This design was run with modified .lib files in place of the original ASAP7 PDK's. Gate delays, capacitances and power were changed (see the excerpt below), so these are not the results of the original ASAP7. The PDK's .lef, .gds and wire RC files are unchanged.

--- config.mk ---
export PLATFORM = asap7
export DESIGN_NAME = miss_mem_arbiter
export DESIGN_NICKNAME = d
export VERILOG_FILES = /design/src/rtl/miss_mem_arbiter.sv
export SDC_FILE = /design/constraint.sdc
export NUM_CORES = 1
export LEC_CHECK = 0
export BC_NLDM_LIB_FILES = /design/modified/asap7sc7p5t_AO_RVT_FF_nldm_211120.lib /design/modified/asap7sc7p5t_INVBUF_RVT_FF_nldm_220122.lib /design/modified/asap7sc7p5t_OA_RVT_FF_nldm_211120.lib /design/modified/asap7sc7p5t_SIMPLE_RVT_FF_nldm_211120.lib /design/modified/asap7sc7p5t_SEQ_RVT_FF_nldm_220123.lib
export BUFFER_PORTS_ARGS = -buffer_cell BUFx2_ASAP7_75t_R
export CORE_MARGIN = 1
export CORE_UTILIZATION = 60
export CORNER = BC
export CTS_CLUSTER_DIAMETER = 15
export CTS_CLUSTER_SIZE = 28
export DETAILED_ROUTE_END_ITERATION = 7
export GPL_ROUTABILITY_DRIVEN = 0
export PLACE_DENSITY_LB_ADDON = 0.12
export SYNTH_ARGS = -nofsm -noshare
export SYNTH_HDL_FRONTEND = slang
export SYNTH_SLANG_ARGS = --single-unit
--- constraint.sdc ---
# times in ps, capacitances in fF
create_clock -name clock -period 288 [get_ports clock]
set_input_delay 57.6 -clock clock [delete_from_list [all_inputs] [get_ports clock]]
set_output_delay 57.6 -clock clock [all_outputs]
set_load 0.5 [all_outputs]
--- src/rtl/miss_mem_arbiter.sv ---
// Round-robin arbiter forwarding D$/I$ line misses to memory, one transaction in flight at a time.
// Optional MISS_ARB_ADDR_CHECK_EN: requests outside [MEM_BASE_ADDR, MEM_TOP_ADDR) return a bus error locally.
`ifndef THR_PER_CORE_WIDTH
`define THR_PER_CORE_WIDTH 2
`endif
`ifndef DCACHE_LINE_WIDTH
`define DCACHE_LINE_WIDTH 128
`endif
`ifndef MEM_BASE_ADDR
`define MEM_BASE_ADDR 32'h0000_0040
`endif
`ifndef MEM_TOP_ADDR
`define MEM_TOP_ADDR 32'h1000_0000
`endif

package miss_mem_arbiter_pkg;
    localparam int unsigned THR_W  = `THR_PER_CORE_WIDTH;
    localparam int unsigned LINE_W = `DCACHE_LINE_WIDTH;
    localparam int unsigned ADDR_W = 32;

    typedef struct packed {
        logic [ADDR_W-1:0] addr;
        logic              is_store;
        logic [LINE_W-1:0] data;
    } memory_request_t;
endpackage

module miss_mem_arbiter
    import miss_mem_arbiter_pkg::*;
#(
    parameter int unsigned MEM_TIMEOUT   = 256,
    parameter int unsigned TIMEOUT_WIDTH = 9
) (
    input  logic              clock,
    input  logic              reset,
    input  logic              dc_req_valid,
    input  memory_request_t   dc_req_info,
    input  logic [THR_W-1:0]  dc_req_thread_id,
    input  logic              ic_req_valid,
    input  memory_request_t   ic_req_info,
    input  logic [THR_W-1:0]  ic_req_thread_id,
    output logic              dc_rsp_valid,
    output logic              ic_rsp_valid,
    output logic [LINE_W-1:0] rsp_data,
    output logic [THR_W-1:0]  rsp_thread_id,
    output logic              rsp_bus_error,
    output logic              req_dropped,
    output logic              mem_req_valid,
    output memory_request_t   mem_req_info,
    input  logic              mem_req_ready,
    input  logic              mem_rsp_valid,
    input  logic [LINE_W-1:0] mem_rsp_data,
    input  logic              mem_rsp_error
);
    typedef enum logic [1:0] {IDLE, ISSUE, WAIT, RESP} state_t;

    state_t                   state;
    logic                     dc_pending;
    logic                     ic_pending;
    memory_request_t          dc_info;
    memory_request_t          ic_info;
    logic [THR_W-1:0]         dc_tid;
    logic [THR_W-1:0]         ic_tid;
    logic                     last_grant_ic;
    logic                     grant_ic;
    logic                     cur_store;
    logic [THR_W-1:0]         cur_tid;
    logic [TIMEOUT_WIDTH-1:0] timer;

    logic                     pick_ic_c;
    memory_request_t          pick_info_c;
    logic [THR_W-1:0]         pick_tid_c;
    logic                     dc_clear_c;
    logic                     ic_clear_c;
    logic                     dc_accept_c;
    logic                     ic_accept_c;
    logic                     addr_bad_c;

    // Grant selection and per-port capture/clear decisions
    always_comb begin
        pick_ic_c   = ic_pending && (!dc_pending || !last_grant_ic);
        pick_info_c = pick_ic_c ? ic_info : dc_info;
        pick_tid_c  = pick_ic_c ? ic_tid : dc_tid;
        dc_clear_c  = (state == RESP) && !grant_ic;
        ic_clear_c  = (state == RESP) && grant_ic;
        dc_accept_c = dc_req_valid && (!dc_pending || dc_clear_c);
        ic_accept_c = ic_req_valid && (!ic_pending || ic_clear_c);
    end

`ifdef MISS_ARB_ADDR_CHECK_EN
    assign addr_bad_c = (pick_info_c.addr < `MEM_BASE_ADDR) || (pick_info_c.addr >= `MEM_TOP_ADDR);
`else
    assign addr_bad_c = 1'b0;
`endif

    always_ff @(posedge clock) begin
        if (reset) begin
            state         <= IDLE;
            dc_pending    <= 1'b0;
            ic_pending    <= 1'b0;
            dc_info       <= '0;
            ic_info       <= '0;
            dc_tid        <= '0;
            ic_tid        <= '0;
            last_grant_ic <= 1'b0;
            grant_ic      <= 1'b0;
            cur_store     <= 1'b0;
            cur_tid       <= '0;
            timer         <= '0;
            dc_rsp_valid  <= 1'b0;
            ic_rsp_valid  <= 1'b0;
            rsp_data      <= '0;
            rsp_thread_id <= '0;
            rsp_bus_error <= 1'b0;
            req_dropped   <= 1'b0;
            mem_req_valid <= 1'b0;
            mem_req_info  <= '0;
        end else begin
            req_dropped  <= (dc_req_valid && dc_pending && !dc_clear_c) ||
                            (ic_req_valid && ic_pending && !ic_clear_c);
            dc_rsp_valid <= 1'b0;
            ic_rsp_valid <= 1'b0;

            if (dc_accept_c) begin
                dc_pending <= 1'b1;
                dc_info    <= dc_req_info;
                dc_tid     <= dc_req_thread_id;
            end else if (dc_clear_c) begin
                dc_pending <= 1'b0;
            end

            if (ic_accept_c) begin
                ic_pending <= 1'b1;
                ic_info    <= ic_req_info;
                ic_tid     <= ic_req_thread_id;
            end else if (ic_clear_c) begin
                ic_pending <= 1'b0;
            end

            case (state)
                IDLE: begin
                    if (dc_pending || ic_pending) begin
                        grant_ic  <= pick_ic_c;
                        cur_store <= pick_info_c.is_store;
                        cur_tid   <= pick_tid_c;
                        if (addr_bad_c) begin
                            // Rejected locally: memory never sees this request
                            rsp_data      <= '0;
                            rsp_bus_error <= 1'b1;
                            rsp_thread_id <= pick_tid_c;
                            dc_rsp_valid  <= !pick_ic_c;
                            ic_rsp_valid  <= pick_ic_c;
                            state         <= RESP;
                        end else begin
                            mem_req_valid <= 1'b1;
                            mem_req_info  <= pick_info_c;
                            state         <= ISSUE;
                        end
                    end
                end
                ISSUE: begin
                    if (mem_req_ready) begin
                        mem_req_valid <= 1'b0;
                        timer         <= '0;
                        state         <= WAIT;
                    end
                end
                WAIT: begin
                    if (mem_rsp_valid) begin
                        rsp_data      <= (cur_store && !mem_rsp_error) ? '0 : mem_rsp_data;
                        rsp_bus_error <= mem_rsp_error;
                        rsp_thread_id <= cur_tid;
                        dc_rsp_valid  <= !grant_ic;
                        ic_rsp_valid  <= grant_ic;
                        state         <= RESP;
                    end else if (timer == TIMEOUT_WIDTH'(MEM_TIMEOUT - 1)) begin
                        rsp_data      <= '0;
                        rsp_bus_error <= 1'b1;
                        rsp_thread_id <= cur_tid;
                        dc_rsp_valid  <= !grant_ic;
                        ic_rsp_valid  <= grant_ic;
                        state         <= RESP;
                    end else begin
                        timer <= timer + 1'b1;
                    end
                end
                RESP: begin
                    last_grant_ic <= grant_ic;
                    state         <= IDLE;
                end
                default: state <= IDLE;
            endcase
        end
    end
endmodule

--- asap7_excerpts/config.mk ---
# Some lines of asap7/config.mk
# The design's config.mk overrides what is set with ?=.
export DONT_USE_CELLS          = *x1p*_ASAP7* *xp*_ASAP7*
export DONT_USE_CELLS          += SDF* ICG*
export IO_PLACER_H             ?= M4
export IO_PLACER_V             ?= M5
export MIN_ROUTING_LAYER       ?= M2
export MIN_CLK_ROUTING_LAYER   ?= M4
export MAX_ROUTING_LAYER       ?= M7
--- asap7_excerpts/tech.lef ---
# Some lines of asap7/lef/asap7_tech_1x_201209.lef
LAYER M2
  TYPE ROUTING ;
  DIRECTION HORIZONTAL ;
  WIDTH 0.018 ;
  PITCH 0.045 0.036 ;
END M2
LAYER M3
  TYPE ROUTING ;
  DIRECTION VERTICAL ;
  PITCH 0.036 ;
  WIDTH 0.018 ;
END M3
LAYER M4
  TYPE ROUTING ;
  DIRECTION HORIZONTAL ;
  PITCH 0.048 ;
  WIDTH 0.024 ;
END M4
LAYER M5
  TYPE ROUTING ;
  DIRECTION VERTICAL ;
  PITCH 0.048 ;
  WIDTH 0.024 ;
END M5
LAYER M6
  TYPE ROUTING ;
  DIRECTION HORIZONTAL ;
  PITCH 0.064 ;
  WIDTH 0.032 ;
END M6
LAYER M7
  TYPE ROUTING ;
  DIRECTION VERTICAL ;
  PITCH 0.064 ;
  WIDTH 0.032 ;
  TYPE ROUTING ;
  DIRECTION VERTICAL ;
END M7
# Some lines of asap7/lef/asap7sc7p5t_28_R_1x_220121a.lef
SITE asap7sc7p5t
  CLASS CORE ;
  SIZE 0.054 BY 0.270 ;
END asap7sc7p5t
--- asap7_excerpts/setRC.tcl ---
# Some lines of asap7/setRC.tcl
# Resistance in kohm and capacitance in fF, per um of wire. Final timing uses extracted values instead.
set_layer_rc -layer M2 -resistance 4.62311E-02 -capacitance 1.84542E-01
set_layer_rc -layer M3 -resistance 3.63251E-02 -capacitance 1.53955E-01
set_layer_rc -layer M4 -resistance 2.03083E-02 -capacitance 1.89434E-01
set_layer_rc -layer M5 -resistance 1.93005E-02 -capacitance 1.71593E-01
set_layer_rc -layer M6 -resistance 1.18619E-02 -capacitance 1.76146E-01
set_layer_rc -layer M7 -resistance 1.25311E-02 -capacitance 1.47030E-01
set_wire_rc -signal -resistance 3.23151E-02 -capacitance 1.73323E-01
set_wire_rc -clock -resistance 5.13971E-02 -capacitance 1.44549E-01
--- asap7_excerpts/modified/cells.lib ---
/* Modified .lib (not the original ASAP7 values) */
/* Excerpt of the modified library that the flow read. Cells: for some kinds of gate, the type with
   the most instances after synthesis (run 1). Some cells of the worst setup path after synthesis
   (run 1) are included. Delay tables are given for some arcs of that path, cut to the rows and
   columns near its slews and loads. Where several tables fit an arc's edges, the slowest sets its
   delay; tables that set no delay on this path are left out. Further tables are examples, with
   their first few index points only. Units and nominal conditions, the same in each file, are given
   once. Other cells, attributes and tables are omitted. */
/* /design/modified/asap7sc7p5t_AO_RVT_FF_nldm_211120.lib (modified) */
library (asap7sc7p5t_AO_RVT_FF_nldm_211120) {
  delay_model : table_lookup;
  capacitive_load_unit (1,ff);
  leakage_power_unit : "1pW";
  time_unit : "1ps";
  voltage_unit : "1V";
  nom_voltage : 0.77;
  lu_table_template (delay_template_7x7_x1) {
    variable_1 : input_net_transition;
    variable_2 : total_output_net_capacitance;
  }
  cell (AO21x1_ASAP7_75t_R) {
    area : 0.08748;
    pin (Y) {
      direction : output;
      function : "(A1 * A2) + (B)";
      timing () {
        related_pin : "A2";
        timing_sense : positive_unate;
        timing_type : combinational;
        cell_rise (delay_template_7x7_x1) {
          index_1 ("5, 10, 20");
          index_2 ("0.72, 1.44");
          values ( \
            "7.68211, 9.08976", \
            "8.53926, 9.94499", \
            "9.88485, 11.325" \
          );
        }
      }
    }
    pin (A1) {
      direction : input;
      capacitance : 0.545607;
    }
    pin (A2) {
      direction : input;
      capacitance : 0.558072;
    }
    pin (B) {
      direction : input;
      capacitance : 0.558327;
    }
  }
  cell (AOI211x1_ASAP7_75t_R) {
    area : 0.17496;
    leakage_power () {
      value : 29.6444;
    }
    pin (Y) {
      direction : output;
      function : "(!A1 * !B * !C) + (!A2 * !B * !C)";
    }
    pin (A1) {
      direction : input;
      capacitance : 0.805878;
    }
    pin (A2) {
      direction : input;
      capacitance : 0.87736;
    }
    pin (B) {
      direction : input;
      capacitance : 0.858064;
    }
    pin (C) {
      direction : input;
      capacitance : 0.932518;
    }
  }
}
/* /design/modified/asap7sc7p5t_INVBUF_RVT_FF_nldm_220122.lib (modified) */
library (asap7sc7p5t_INVBUF_RVT_FF_nldm_211120) {
  lu_table_template (delay_template_7x7_x1) {
    variable_1 : input_net_transition;
    variable_2 : total_output_net_capacitance;
  }
  cell (BUFx2_ASAP7_75t_R) {
    area : 0.0729;
    leakage_power () {
      value : 53.0569;
    }
    pin (Y) {
      direction : output;
      function : "A";
      timing () {
        related_pin : "A";
        timing_sense : positive_unate;
        timing_type : combinational;
        cell_rise (delay_template_7x7_x1) {
          index_1 ("5, 10, 20, 40");
          index_2 ("2.88, 5.76");
          values ( \
            "15.2973, 19.4394", \
            "16.8487, 20.9934", \
            "19.5942, 23.7283", \
            "23.4158, 27.5636" \
          );
        }
        cell_fall (delay_template_7x7_x1) {
          index_1 ("5, 10, 20");
          index_2 ("1.44, 2.88");
          values ( \
            "13.5291, 15.7616", \
            "15.1833, 17.4176", \
            "18.3402, 20.5832" \
          );
        }
      }
    }
    pin (A) {
      direction : input;
      capacitance : 0.473174;
    }
  }
  cell (INVx1_ASAP7_75t_R) {
    area : 0.04374;
    leakage_power () {
      value : 30.3331;
    }
    pin (Y) {
      direction : output;
      function : "!A";
      timing () {
        related_pin : "A";
        timing_sense : negative_unate;
        timing_type : combinational;
        cell_rise (delay_template_7x7_x1) {
          index_1 ("5, 10");
          index_2 ("2.88, 5.76");
          values ( \
            "7.54763, 12.7642", \
            "8.68586, 13.9296" \
          );
        }
      }
    }
    pin (A) {
      direction : input;
      capacitance : 0.492276;
    }
  }
}
/* /design/modified/asap7sc7p5t_OA_RVT_FF_nldm_211120.lib (modified) */
library (asap7sc7p5t_OA_RVT_FF_nldm_211120) {
  lu_table_template (delay_template_7x7_x1) {
    variable_1 : input_net_transition;
    variable_2 : total_output_net_capacitance;
  }
  power_lut_template (power_template_7x7_x1) {
    variable_1 : input_transition_time;
    variable_2 : total_output_net_capacitance;
  }
  cell (OA211x2_ASAP7_75t_R) {
    area : 0.11664;
    leakage_power () {
      value : 69.2181;
    }
    pin (Y) {
      direction : output;
      function : "(A1 * B * C) + (A2 * B * C)";
      timing () {
        related_pin : "C";
        timing_sense : positive_unate;
        timing_type : combinational;
        when : "(A1 * !A2 * B)";
        cell_rise (delay_template_7x7_x1) {
          index_1 ("10, 20");
          index_2 ("1.44, 2.88");
          values ( \
            "13.2081, 15.023", \
            "14.0639, 15.8694" \
          );
        }
      }
      internal_power () {
        related_pin : "C";
        when : "(!A1 * A2 * B)";
        rise_power (power_template_7x7_x1) {
          index_1 ("5, 10");
          index_2 ("1.44, 2.88, 5.76");
          values ( \
            "0.266058, 0.273013, 0.283719", \
            "0.263591, 0.270311, 0.281108" \
          );
        }
      }
    }
    pin (A1) {
      direction : input;
      capacitance : 0.384228;
    }
    pin (A2) {
      direction : input;
      capacitance : 0.404997;
    }
    pin (B) {
      direction : input;
      capacitance : 0.310282;
    }
    pin (C) {
      direction : input;
      capacitance : 0.317555;
    }
  }
}
/* /design/modified/asap7sc7p5t_SIMPLE_RVT_FF_nldm_211120.lib (modified) */
library (asap7sc7p5t_SIMPLE_RVT_FF_nldm_250407) {
  lu_table_template (delay_template_7x7) {
    variable_1 : input_net_transition;
    variable_2 : total_output_net_capacitance;
  }
  power_lut_template (power_template_7x7) {
    variable_1 : input_transition_time;
    variable_2 : total_output_net_capacitance;
  }
  cell (AND2x2_ASAP7_75t_R) {
    area : 0.08748;
    cell_leakage_power : 45.6947;
    leakage_power () {
      value : 45.6947;
    }
    pin (Y) {
      direction : output;
      function : "(A * B)";
      timing () {
        related_pin : "B";
        timing_sense : positive_unate;
        timing_type : combinational;
        cell_rise (delay_template_7x7) {
          index_1 ("10, 20");
          index_2 ("1.44, 2.88");
          values ( \
            "15.3671, 17.7676", \
            "17.927, 20.3263" \
          );
        }
      }
    }
    pin (A) {
      direction : input;
      capacitance : 0.51463;
    }
    pin (B) {
      direction : input;
      capacitance : 0.52508;
    }
  }
  cell (NAND2x1_ASAP7_75t_R) {
    area : 0.08748;
    cell_leakage_power : 65.7205;
    leakage_power () {
      value : 65.7205;
    }
    pin (Y) {
      direction : output;
      function : "(!A) + (!B)";
      timing () {
        related_pin : "A";
        timing_sense : negative_unate;
        timing_type : combinational;
        cell_rise (delay_template_7x7) {
          index_1 ("5, 10, 20");
          index_2 ("0.72, 1.44");
          values ( \
            "6.66925, 8.39119", \
            "8.07882, 9.81105", \
            "10.5731, 12.6342" \
          );
        }
      }
      internal_power () {
        related_pin : "B";
        rise_power (power_template_7x7) {
          index_1 ("5, 10, 20");
          index_2 ("0.72, 1.44, 2.88");
          values ( \
            "0.222733, 0.243519, 0.262538", \
            "0.203146, 0.22118, 0.242156", \
            "0.196221, 0.20701, 0.221484" \
          );
        }
      }
    }
    pin (A) {
      direction : input;
      capacitance : 0.971082;
    }
    pin (B) {
      direction : input;
      capacitance : 0.972495;
    }
  }
  cell (NOR2x1_ASAP7_75t_R) {
    area : 0.08748;
    cell_leakage_power : 29.3587;
    leakage_power () {
      value : 29.3587;
    }
    pin (Y) {
      direction : output;
      function : "(!A * !B)";
      timing () {
        related_pin : "A";
        timing_sense : negative_unate;
        timing_type : combinational;
        cell_rise (delay_template_7x7) {
          index_1 ("5, 10, 20");
          index_2 ("0.72, 1.44, 2.88");
          values ( \
            "3.84408, 4.91434, 7.00762", \
            "4.53456, 5.63898, 7.74273", \
            "5.42412, 6.74089, 9.0785" \
          );
        }
      }
    }
    pin (A) {
      direction : input;
      capacitance : 0.904235;
    }
    pin (B) {
      direction : input;
      capacitance : 0.916478;
    }
  }
  cell (OR2x2_ASAP7_75t_R) {
    area : 0.08748;
    cell_leakage_power : 64.0794;
    leakage_power () {
      value : 64.0794;
    }
    pin (Y) {
      direction : output;
      function : "(A) + (B)";
      timing () {
        related_pin : "A";
        timing_sense : positive_unate;
        timing_type : combinational;
        cell_rise (delay_template_7x7) {
          index_1 ("5, 10, 20");
          index_2 ("1.44, 2.88, 5.76");
          values ( \
            "8.28455, 9.65062, 12.0588", \
            "9.18975, 10.5523, 12.965", \
            "10.8958, 12.2583, 14.6646" \
          );
        }
      }
    }
    pin (A) {
      direction : input;
      capacitance : 0.476519;
    }
    pin (B) {
      direction : input;
      capacitance : 0.474795;
    }
  }
}
/* /design/modified/asap7sc7p5t_SEQ_RVT_FF_nldm_220123.lib (modified) */
library (asap7sc7p5t_SEQ_RVT_FF_nldm_220123) {
  lu_table_template (delay_template_7x7) {
    variable_1 : input_net_transition;
    variable_2 : total_output_net_capacitance;
  }
  power_lut_template (passive_power_template_7x1) {
    variable_1 : input_transition_time;
  }
  cell (DFFHQNx1_ASAP7_75t_R) {
    area : 0.2916;
    leakage_power () {
      value : 66.3071;
    }
    pin (QN) {
      direction : output;
      function : "IQN";
      timing () {
        related_pin : "CLK";
        timing_sense : non_unate;
        timing_type : rising_edge;
        cell_rise (delay_template_7x7) {
          index_1 ("5, 10, 20");
          index_2 ("0.72, 1.44");
          values ( \
            "23.6284, 25.9603", \
            "24.7295, 27.0335", \
            "26.5242, 28.8575" \
          );
        }
      }
    }
    pin (CLK) {
      direction : input;
      capacitance : 0.365407;
      internal_power () {
        when : "(!D * !QN)";
        fall_power (passive_power_template_7x1) {
          index_1 ("5, 10");
          values ( \
            "0.693441, 0.687844" \
          );
        }
      }
    }
    pin (D) {
      direction : input;
      capacitance : 0.434945;
    }
    ff (IQN,IQNN) {
      clocked_on : "CLK";
      next_state : "!D";
    }
  }
}
Results with the modified .lib:
# Yosys cells after proc, flatten, opt, wreduce, memory -nomap -nowiden

Cells that the tools add are included.

Register bits: 639
Bits of input ports: 461
Output and inout bits: 296

$add $sub $neg: 1
Equality and inequality tests: 9
Muxes and demuxes: 29
Bitwise gates (word level): 1
Reduce and logical (&&, ||, !) cells: 34

Operators by type and width:

| kind                | number |
|---|---|
| $mux 128            | 3 |
| $mux 161            | 1 |
| $mux 9              | 3 |
| $pmux 9 s2          | 1 |
| $mux 2              | 7 |
| $mux 1              | 12 |
| $logic_and 1x1->1   | 10 |
| $reduce_bool 2->1   | 5 |
| $add 9x1->9 const B | 1 |
| $eq 9x8->1 const B  | 1 |
| $ne 2x2->1 const B  | 4 |
| $pmux 2 s4          | 1 |
| $logic_not 1->1     | 7 |
| $reduce_and 3->1    | 2 |
| $logic_or 1x1->1    | 5 |
| $eq 2x2->1 const B  | 2 |
| $reduce_and 2->1    | 2 |
| $reduce_and 4->1    | 1 |
| $ne 3x3->1 const B  | 1 |
| $eq 2x1->1 const B  | 1 |
| $logic_not 2->1     | 1 |
| $pmux 1 s2          | 1 |
| $reduce_or 2->1     | 1 |
| $not 1->1           | 1 |

# Logic depth before layout (Yosys ltp)

Gate-level depths: netlist (run 1).

Word-level depth: 5
Mapped depth: 9

# Worst setup path after synthesis (run 1)

Ideal clock, no wire load.

Kind: in2reg
From: input port reset
To: register rsp_data[28]
Setup time: 10.3 ps
Data arrival time: 159.0 ps
Setup slack: 118.6 ps
Stages on the path: 7
Path buffers: 3
Cells stage by stage: BUFx2 -> INVx1 -> OA211x2 -> BUFx2 -> BUFx2 -> AND2x2 -> AO21x1

RTL lines:

| element              | RTL line | RTL |
|---|---|---|
| start, declared      | 35       | `input logic reset,` |
| end signal, assigned | 170      | `rsp_data <= (cur_store && !mem_rsp_error) ? '0 : mem_rsp_data;` |
| end, declared        | 44       | `output logic [LINE_W-1:0] rsp_data,` |

# Worst setup path after layout (run 1)

From: register state[0]
To: register dc_info[115] (netlist bit)

Cells in the longest elaborated chain, start to end: 4

RTL lines:

| element                | RTL line | RTL |
|---|---|---|
| start, declared        | 57       | `state_t state;` |
| start signal, assigned | 98       | `state <= IDLE;` |
| start signal, assigned | 153      | `state <= RESP;` |
| start signal, assigned | 157      | `state <= ISSUE;` |
| $eq 2x2->1             | 84       | `dc_clear_c = (state == RESP) && !grant_ic;` |
| $logic_and 1x1->1      | 84       |  |
| $logic_or 1x1->1       | 86       | `dc_accept_c = dc_req_valid && (!dc_pending \|\| dc_clear_c);` |
| $logic_and 1x1->1      | 86       |  |
| end signal, assigned   | 126      | `dc_info <= dc_req_info;` |
| end, declared          | 60       | `memory_request_t dc_info;` |

Every way passes these cells.
A chain may end at the register's enable or synchronous reset.

# The excerpt's cells in the synthesized netlist (run 1)

Cells by type:

| cell type        | number | area of all instances (µm²) |
|---|---|---|
| DFFHQNx1         | 639    | 186.332 |
| OA211x2          | 624    | 72.783 |
| NAND2x1          | 334    | 29.218 |
| BUFx2            | 318    | 23.182 |
| INVx1            | 309    | 13.516 |
| OR2x2            | 165    | 14.434 |
| AOI211x1         | 163    | 28.518 |
| AND2x2           | 133    | 11.635 |
| AO21x1           | 130    | 11.372 |
| NOR2x1           | 6      | 0.525 |
| other types (19) | 332    | 31.128 |
| all cells        | 3153   | 422.645 |

# Cell delays on the worst setup path before layout (run 1)

Ideal clock, no wire load.

Kind: in2reg
Arrival at the input port: 57.6 ps

Arc by arc:

| cell type | arc   | edge in and out | input transition (ps) | load capacitance (fF) | arc delay (ps) |
|---|---|---|---|---|---|
| BUFx2     | A->Y  | fall->fall      | 0.0                   | 2.44                  | 13.4 |
| INVx1     | A->Y  | fall->rise      | 9.5                   | 3.74                  | 10.1 |
| OA211x2   | C->Y  | rise->rise      | 16.7                  | 0.95                  | 13.2 |
| BUFx2     | A->Y  | rise->rise      | 5.5                   | 5.14                  | 18.7 |
| BUFx2     | A->Y  | rise->rise      | 18.4                  | 5.24                  | 22.5 |
| AND2x2    | B->Y  | rise->rise      | 18.8                  | 0.56                  | 16.2 |
| AO21x1    | A2->Y | rise->rise      | 5.9                   | 0.43                  | 7.3 |

Data arrival time: 159.0 ps
Data required time: 277.7 ps
Setup slack: 118.6 ps

Results with the modified .lib:
==> qor.yml, run 1 <==
synth:
  synthTopCellsByArea: "DFFHQNx1, OA211x2, NAND2x1, AOI211x1, BUFx3"
  avgSynthCellArea_um2: 0.134
  synth.most_common_cell: "DFFHQNx1"
  syn_inst: 3153
  synth_area_leader_cell: "DFFHQNx1"
  synth_nets: 3614
  syn_area_um2: 423
  yosysWarnings: 1
  ys_seq_area_share_pct: 44.1
  synthTopCellsByCount: "DFFHQNx1, OA211x2, NAND2x1"
  yosys.cell_types.count: 29
  ys_ff_latch: 639
  synth_top_cell_area_share_pct: 44.1
  synthFlopType: "DFFHQNx1"
  async_flop_share_pct: 0
cells_and_area:
  drive_gt1_share_pct: 56.6
  nets: 4171
  multi_input_area_um2: 174
  area_growth_syn_to_layout_pct: 12.1
  fill_cells: 3396
  fin_area_um2: 474
  antennaDiodeCount: 0
  final-seq-area_um2: 186
timing:
  setup_ws_ps: 43.0
  min_period_ps: 245
  slew_headroom_pct: -11.4
  tightest_slew_ps: 356
  rsz0062_at_grt: "false"
  drv_slew: 148
  fmax_mhz: 4080
  finalSetupViolCount: 0
  skew_ps: 8.08
  whs_ps: 6.74
  setup_tns_ps: 0
  finalHoldViolCount: 0
  fin_crit_sh_pct: 85.1
pwr:
  p_leak_nw: 168
  switching_share_pct: 22.3
  finalPower_w: 0.00725
  net-switching-power_w: 0.00162
  peakVddDrop_mv: 7.59
  p_clk_share_pct: 27.2
  power_density_nw_per_um2: 15300
  p_comb_share_pct: 21.8
  internal_power_w: 0.00563
  power_frac_seq_pct: 51.0
global_routing:
  gr-total-overflow: 0
  grt.total_usage_pct: 15.0
  grt_pass1_wl_um: 15900
  first_global_vias: 28400
  grt_max_degree: 243
route:
  dr_wl_m4_um: 1420
  via_count: 30900
  drt-total-wl_um: 10700
  drt_iter0_drc: 824
  viasPerCell: 7.81
  routedWlPerCell_um: 2.70
  drc: 0
  m3_length_um: 4950
  drtPass1Iterations: 4
  detail-route-antenna-nets: 0
  wirelength_m2_um: 3660
setup_path:
  cp-startpoint: "state[0]"
  crit_fanout: 79
  reg2reg_from: "state[0]"
  cp-endpoint: "dc_info[115]"
  cp-start-kind: "flop"
  critPathArrivalTime_ps: 308
  rr_worst_depth: 6
  crit_family: "buffers and inverters"
  rr_endpoint: "dc_info[115]"
  required_ps: 351
  slowest_stage: "BUFx3"
  critPathKind: "flop to flop"
  crit_chain: "NOR2x2 -> AOI21x1 -> OR2x4 -> BUFx3 -> NAND2x1 -> OA211x2"
  path_buf_inv: 1
  crit_path_end_kind: "flop"
  rrSetupSlack_ps: 43
  crit_cells: 6
  slowest_delay_ps: 54
cts:
  clkLatencyLatePin_ps: 73
  root_buffer: "BUFx8"
  clkSlewWorstSetupHoldPaths_ps: 17
  numCtsBuffers: 26
  cts_tree: "built"
  cts_setup_buffers: 0
  h-tree-depth: 1
  clock-sinks: 639
  cts_buffer_depth: 3
place:
  place_worst_setup_slack_ps: 80.5
  place_hpwl_um: 7170
  placed_cell_area_um2: 442
  portBuffers: 756
flow_run:
  maxCapViolCount: 0
floorplanning:
  ioPinCount: 757
  die_h_um: 28.5
  die_area_um2: 815
  die-width_um: 28.5
  coreArea_um2: 702
  num_rows: 98
  start_util_pct: 60.2
run_status:
  violations: "slew limit"
  status: "complete, but fails checks"
worst_hold_path:
  hold_class: "input pin to flop"
  holdPathStages: 3
cells in the final DEF, fill, tap and decap left out, types with 2 or more instances in the layout:
cell type,n
AND2x2,133
AND3x1,3
AO21x1,130
AO22x1,2
AOI211x1,163
AOI21x1,3
BUFx16f,24
BUFx2,1083
BUFx3,24
BUFx6f,23
BUFx8,3
DFFHQNx1,639
INVx1,308
NAND2x1,333
NOR2x1,6
OA211x2,624
OA21x2,11
OAI21x1,8
OAI22x1,2
OR2x2,164
OR3x1,7
OR4x1,2
OR5x1,3
cell families after synthesis:
group,after synthesis,share of synthesized area (%)
AOI/OAI and AO/OA,946,27.5
buffers and inverters,911,14.8
DFF,639,44.1
and+or+nand+nor,657,13.7
repair_timing:
action | CTS | global route
hold buffers | 325 | 3
resized for setup | 0 | 0
hold endpoints to repair | 325 | 3
how the worst min path moves through the flow:
stage / start / end
after floorplan: timer[7] / timer[7]
after global placement: timer[7] / timer[7]
after detailed placement: timer[7] / timer[7]
after CTS: dc_req_info[158] / dc_info[158]
after global routing: mem_rsp_data[114] / rsp_data[114]
final: mem_rsp_data[117] / rsp_data[117]
state kept, by name, summed over array words and instances (netlist names), 2 cells and up:
register and cells:
cur_tid 2, dc_info 161, dc_tid 2, ic_info 161, ic_tid 2, mem_req_info 160, rsp_data 128, rsp_thread_id 2
state 2, timer 9
area by class of cell:
class	instances	share of cell area [%]
inverters	309	2.86
clock inverters	1	0.0185
clock buffers	27	1.73
well taps	246	1.51
multi-input cells	1603	36.7
flip-flops and latches	639	39.3
repair buffers	1131	17.8
layer usage:
| metal | global-route usage [%] | vias to the layer above | share of wire (%) |
|---|---|---|---|
| M3 | 29.4 | 2444 | 46 |
| M2 | 33.9 | 16500 | 34 |
| M1 | - | 11400 | - |
| M5 | 5.23 | 2 | 6.0 |
| M6 | 0 | 0 | 0 |
| M4 | 5.42 | 538 | 13 |
| M7 | 0 | - | 0 |
worst register-to-register path, delay by kind of cell (launching register included):
| kind | cells | stage delay (ps) |
|---|---|---|
| buffers and inverters | 1 | 123 |
| DFF | 1 | 46 |
| AOI/OAI and AO/OA | 2 | 19 |
| and+or+nand+nor | 3 | 47 |
power groups by stage:
stage	registers [W]	logic (W)	clock network [W]
4_1_cts	0.00370	0.00156	0.00197
3_5_place_dp	0.00379	0.00143	0
3_3_place_gp	0.00379	0.00142	0
2_1_floorplan	0.00377	0.00126	0
5_1_grt	0.00371	0.00164	0.00205
6_report	0.00370	0.00158	0.00197
per-stage QoR:
| stage | util, % | std cells |
|---|---|---|
| finish | 67.6 | 3956 |
| global route | 67.6 | 3956 |
| global placement | 63.0 | 3600 |
| detailed placement | 63.0 | 3600 |
| CTS | 67.5 | 3953 |
| floorplan | - | 3153 |
No activity file was read; power rests on OpenSTA's default activity.
==> run 2: changes to the inputs <==
--- a/config.mk
+++ b/config.mk
@@ -14,6 +14,7 @@
 export CTS_CLUSTER_SIZE = 28
 export DETAILED_ROUTE_END_ITERATION = 7
 export GPL_ROUTABILITY_DRIVEN = 0
+export MAX_ROUTING_LAYER = M5
 export PLACE_DENSITY_LB_ADDON = 0.12
 export SYNTH_ARGS = -nofsm -noshare
 export SYNTH_HDL_FRONTEND = slang
Results with the modified .lib:
==> qor.yml, run 2 (same netlist as run 1, synthesis figures left out) <==
cells_and_area:
  multi_input_area_um2: 174
  final_cells: 3955
  fill_cells: 3375
  final_cell_mix: "BUFx2, DFFHQNx1, OA211x2"
  area_growth_syn_to_layout_pct: 12.1
  final-seq-area_um2: 186
  final_common_cell: "BUFx2"
  nets: 4170
  fin_area_um2: 474
  drive_gt1_share_pct: 56.6
  reg_top3: "dc_info: 161 flops, ic_info: 161 flops, mem_req_info: 160 flops"
  antennaDiodeCount: 0
cts:
  clkSlewWorstSetupHoldPaths_ps: 14
  cts_setup_buffers: 0
  cts_buffer_depth: 3
  ctsResizeCount: 0
  root_buffer: "BUFx8"
  numCtsBuffers: 26
  clock-sinks: 639
  cts_tree: "built"
  h-tree-depth: 1
  clkLatencyLatePin_ps: 71
place:
  placed_cell_area_um2: 442
  place_worst_setup_slack_ps: 81.8
  dp_cells: 3601
  portBuffers: 756
  place_hpwl_um: 7190
timing:
  skew_ps: 6.10
  drv_slew: 0
  fmax_mhz: 4780
  slew_headroom_pct: 9.89
  setup_ws_ps: 78.7
  fin_crit_sh_pct: 72.7
  setup_tns_ps: 0
  rsz0062_at_grt: "false"
  finalSetupViolCount: 0
  tightest_slew_ps: 288
  whs_ps: 3.18
  finalHoldViolCount: 0
  min_period_ps: 209
route:
  viasPerCell: 7.74
  drt-total-wl_um: 10600
  drtPass1Iterations: 4
  drc: 0
  via_count: 30600
  drt_iter0_drc: 802
  routedWlPerCell_um: 2.68
  detail-route-antenna-nets: 0
global_routing:
  grt_max_degree: 211
  first_global_vias: 28100
  grt_pass1_wl_um: 16000
  gr-total-overflow: 0
  grt.total_usage_pct: 19.5
pwr:
  power_density_nw_per_um2: 15300
  p_leak_nw: 168
  peakVddDrop_mv: 11.1
  internal_power_w: 0.00562
  power_frac_seq_pct: 51.1
  p_clk_share_pct: 27.1
  p_comb_share_pct: 21.8
  switching_share_pct: 22.2
  net-switching-power_w: 0.00161
flow_run:
  maxCapViolCount: 0
floorplanning:
  die_h_um: 28.5
  num_rows: 98
  die-width_um: 28.5
  die_area_um2: 815
  start_util_pct: 60.2
  ioPinCount: 757
  coreArea_um2: 702
setup_path:
  slowest_stage: "DFFHQNx1"
  critPathKind: "flop to flop"
  crit_fanout: 96
  required_ps: 357
  crit_path_end_kind: "flop"
  critPathArrivalTime_ps: 278
  crit_chain: "INVx1 -> NAND2x2 -> NOR2x1 -> BUFx6f -> AO21x1"
  slowest_delay_ps: 44
  cp-start-kind: "flop"
worst_hold_path:
  hold_class: "input pin to flop"
run_status:
  status: "completed"
run 2: cell count changes in the layout (fill, tap and decap cells not counted):
cell / delta
BUFx2: -2
BUFx3: +1
run 2: through the flow:
step / utilization, % / power, W
2_1_floorplan: - / 0.00502
4_1_cts: 67.4 / 0.00722
6_report: 67.6 / 0.00723
3_5_place_dp: 63.0 / 0.00522
5_1_grt: 67.6 / 0.00739
3_3_place_gp: 63.0 / 0.00521
run 2: what timing repair did:
| action | CTS | global route |
|---|---|---|
| endpoints found under the hold margin | 313 | 13 |
| endpoints found under the setup margin | 0 | 0 |
| hold buffers | 313 | 13 |
run 2: power by group through the flow:
stage          clock network, W  logic [W]  registers, W
2_1_floorplan                 0    0.00126       0.00377
3_3_place_gp                  0    0.00142       0.00379
3_5_place_dp                  0    0.00143       0.00379
4_1_cts                 0.00197    0.00156       0.00370
5_1_grt                 0.00205    0.00164       0.00371
6_report                0.00196    0.00158       0.00370
run 2: worst paths after layout:
check / slack (ps) / start / to / depth (start not counted)
min reg2reg: 22 / timer[7] / timer[7] / 1
max reg2reg: 79 / state[1] / rsp_data[3] / 5
min: 3 / dc_req_info[132] / dc_info[132] / 2
max: 79 / state[1] / rsp_data[3] / 5
run 2: area by class of cell:
class	count	area share, %
multi-input cells	1603	36.7
well taps	246	1.51
clock buffers	27	1.74
clock inverters	1	0.0185
flip-flops and latches	639	39.3
repair buffers	1130	17.8
inverters	309	2.86
run 2: metal layers:
layer / global-route usage [%] / routed length, µm
M3: 29.2 / 4930
M4: 4.94 / 1360
M6: - / 0
M5: 4.89 / 584
M2: 34.8 / 3740
M7: - / 0
run 2: worst max-delay path, delay by kind of cell, from the launching register on:
family          cells  cell delay [ps]
simple gates        2               47
flops               1               44
buf+inv             2               41
compound gates      1               23
==> run 3: changes to the inputs <==
--- a/config.mk
+++ b/config.mk
@@ -5,10 +5,11 @@
 export SDC_FILE = /design/constraint.sdc
 export NUM_CORES = 1
 export LEC_CHECK = 0
+export ABC_AREA = 1
 export BC_NLDM_LIB_FILES = /design/modified/asap7sc7p5t_AO_RVT_FF_nldm_211120.lib /design/modified/asap7sc7p5t_INVBUF_RVT_FF_nldm_220122.lib /design/modified/asap7sc7p5t_OA_RVT_FF_nldm_211120.lib /design/modified/asap7sc7p5t_SIMPLE_RVT_FF_nldm_211120.lib /design/modified/asap7sc7p5t_SEQ_RVT_FF_nldm_220123.lib
 export BUFFER_PORTS_ARGS = -buffer_cell BUFx2_ASAP7_75t_R
 export CORE_MARGIN = 1
-export CORE_UTILIZATION = 60
+export CORE_UTILIZATION = 50
 export CORNER = BC
 export CTS_CLUSTER_DIAMETER = 15
 export CTS_CLUSTER_SIZE = 28
==> constraint.sdc (replaced) <==
# times in ps, capacitances in fF
create_clock -name clock -period 190 [get_ports clock]
set_input_delay 38 -clock clock [delete_from_list [all_inputs] [get_ports clock]]
set_output_delay 38 -clock clock [all_outputs]
set_load 0.5 [all_outputs]
Results with the modified .lib:
==> qor.yml, run 3 <==
synth:
  syn_area_um2: 429
  synthFlopType: "DFFHQNx1"
  synthTopCellsByArea: "DFFHQNx1, OA21x2, AOI21x1, NOR2x1, INVx1"
  synth_area_leader_cell: "DFFHQNx1"
  synth_nets: 3756
  synth-xor-area-share_pct: 0
  yosysWarnings: 1
  synth.most_common_cell: "DFFHQNx1"
  synthTopCellsByCount: "DFFHQNx1, INVx1, OA21x2"
  syn_inst: 3295
  avgSynthCellArea_um2: 0.130
  async_flop_share_pct: 0
  synth_top_cell_area_share_pct: 43.4
  yosys.cell_types.count: 24
  synthAdderAreaFrac_pct: 0
  ys_seq_area_share_pct: 43.4
  synth_comb_area_leader: "compound AO/OA/AOI/OAI gates"
  synth_compound_area_share_pct: 32.0
  ys_ff_latch: 639
  synth-simple-area-share_pct: 12.5
cells_and_area:
  final-seq-area_um2: 186
  area_growth_syn_to_layout_pct: 36.6
  final_cell_mix: "BUFx2, DFFHQNx1, INVx1"
  drive_gt1_share_pct: 57.5
  fin_area_um2: 586
  nets: 5716
  final_common_cell: "BUFx2"
  postLayoutCoreUtil_pct: 68.8
  reg_top3: "dc_info: 161 flops, ic_info: 161 flops, mem_req_info: 160 flops"
  multi_input_area_um2: 191
  fill_cells: 4285
  antennaDiodeCount: 0
route:
  drc: 0
  viasPerCell: 6.42
  drt-total-wl_um: 11300
  via_count: 35500
  drtPass1Iterations: 5
  routedWlPerCell_um: 2.05
  drt_iter0_drc: 731
  detail-route-antenna-nets: 0
global_routing:
  first_global_vias: 30900
  grt.total_usage_pct: 17.0
  grt_pass1_wl_um: 16500
  grt_max_degree: 71
  gr-total-overflow: 0
timing:
  rsz0062_at_grt: "false"
  finalSetupViolCount: 0
  drv_slew: 0
  min_period_ps: 172
  setup_tns_ps: 0
  skew_ps: 8.64
  slew_headroom_pct: 50.3
  fin_crit_sh_pct: 90.5
  tightest_slew_ps: 159
  fmax_mhz: 5820
  finalHoldViolCount: 0
cts:
  clock-sinks: 639
  cts_tree: "built"
  clkSlewWorstSetupHoldPaths_ps: 17
  ctsResizeCount: 0
  numCtsBuffers: 26
  cts_setup_buffers: 0
  h-tree-depth: 1
  root_buffer: "BUFx8"
  cts_buffer_depth: 3
  clkLatencyLatePin_ps: 74
floorplanning:
  start_util_pct: 50.4
  coreArea_um2: 852
  die_area_um2: 979
  ioPinCount: 757
  die_h_um: 31.3
  num_rows: 108
  die-width_um: 31.3
pwr:
  p_leak_nw: 200
  peakVddDrop_mv: 10.5
  power_density_nw_per_um2: 21000
setup_path:
  cp-start-kind: "flop"
  crit_fanout: 22
  rrSetupSlack_ps: 18
  crit_path_end_kind: "flop"
  critPathArrivalTime_ps: 234
  critPathKind: "flop to flop"
  required_ps: 252
place:
  portBuffers: 756
  placed_cell_area_um2: 480
  place_hpwl_um: 7780
worst_hold_path:
  hold_class: "input pin to flop"
flow_run:
  maxCapViolCount: 0
run_status:
  status: "completed"
run 3: cell count changes in the layout (fill, tap and decap cells not counted), sizes merged, moves of 7 or more:
cell	previous run	this run
AND2	134	4
AO21	130	166
AOI21	3	349
AOI211	163	0
BUF	1157	2216
INV	310	620
NAND2	334	2
NOR2	7	492
OA21	11	460
OA211	624	165
OAI21	8	135
OR2	165	0
OR3	7	0
run 3: critical path: stages (launching register included):
cell      delay (ps)
DFFHQNx1          35
NOR2x2             7
NAND2x1            7
AO21x2            17
BUFx6f            23
BUFx6f            24
AOI21x1            7
OA21x2            10
BUFx2             11
run 3: what timing repair did:
action	4_1_cts	5_1_grt
hold buffers	840	493
hold endpoints to repair	476	200
setup endpoints to repair	0	0
run 3: metal layers:
layer	wire length (µm)	vias to the layer above	GRT usage (%)
M7	0	-	-
M6	0	0	-
M5	513	0	3.14
M4	1290	483	4.30
M3	5360	2098	25.7
M2	4190	18500	30.7
M1	-	14400	-
run 3: per-stage QoR:
| stage | power (W) | hold slack [ps] | setup slack (ps) | cells |
|---|---|---|---|---|
| finish | 0.0123 | 2.43 | 18.1 | 5526 |
| global route | 0.0126 | -0.516 | 10.8 | 5526 |
| CTS | 0.0120 | -27.9 | 21.0 | 5033 |
| detailed placement | 0.00864 | 25.1 | 30.9 | 4165 |
| global placement | 0.00863 | 25.1 | 28.2 | 4165 |
| floorplan | 0.00791 | 21.8 | 57.4 | 3295 |
run 3: final cells by class:
| type | count | share of cell area, % |
|---|---|---|
| repair buffers | 2190 | 28.1 |
| inverters | 619 | 4.65 |
| multi-input cells | 1779 | 32.6 |
| clock inverters | 2 | 0.0846 |
| well taps | 271 | 1.35 |
| clock buffers | 26 | 1.35 |
| flip-flops and latches | 639 | 31.8 |
run 3: logic make-up after synthesis:
kind of cell	after synthesis
AOI/OAI and AO/OA	1276
buffers and inverters	877
DFF	639
and+or+nand+nor	503
run 3: worst paths after layout:
kind                    start               end  cells past startpoint
max reg2reg          state[1]       dc_info[66]                      8
max                  state[1]       dc_info[66]                      8
min reg2reg        cur_tid[0]  rsp_thread_id[0]                      1
min          mem_rsp_data[28]      rsp_data[28]                      6
run 3: report_power, final:
group          internal (W)  total (W)  leakage (nW)  switching (W)
clock               0.00165    0.00295          5.13        0.00130
sequential          0.00541    0.00567          45.5       0.000254
combinational       0.00233    0.00367           149        0.00135
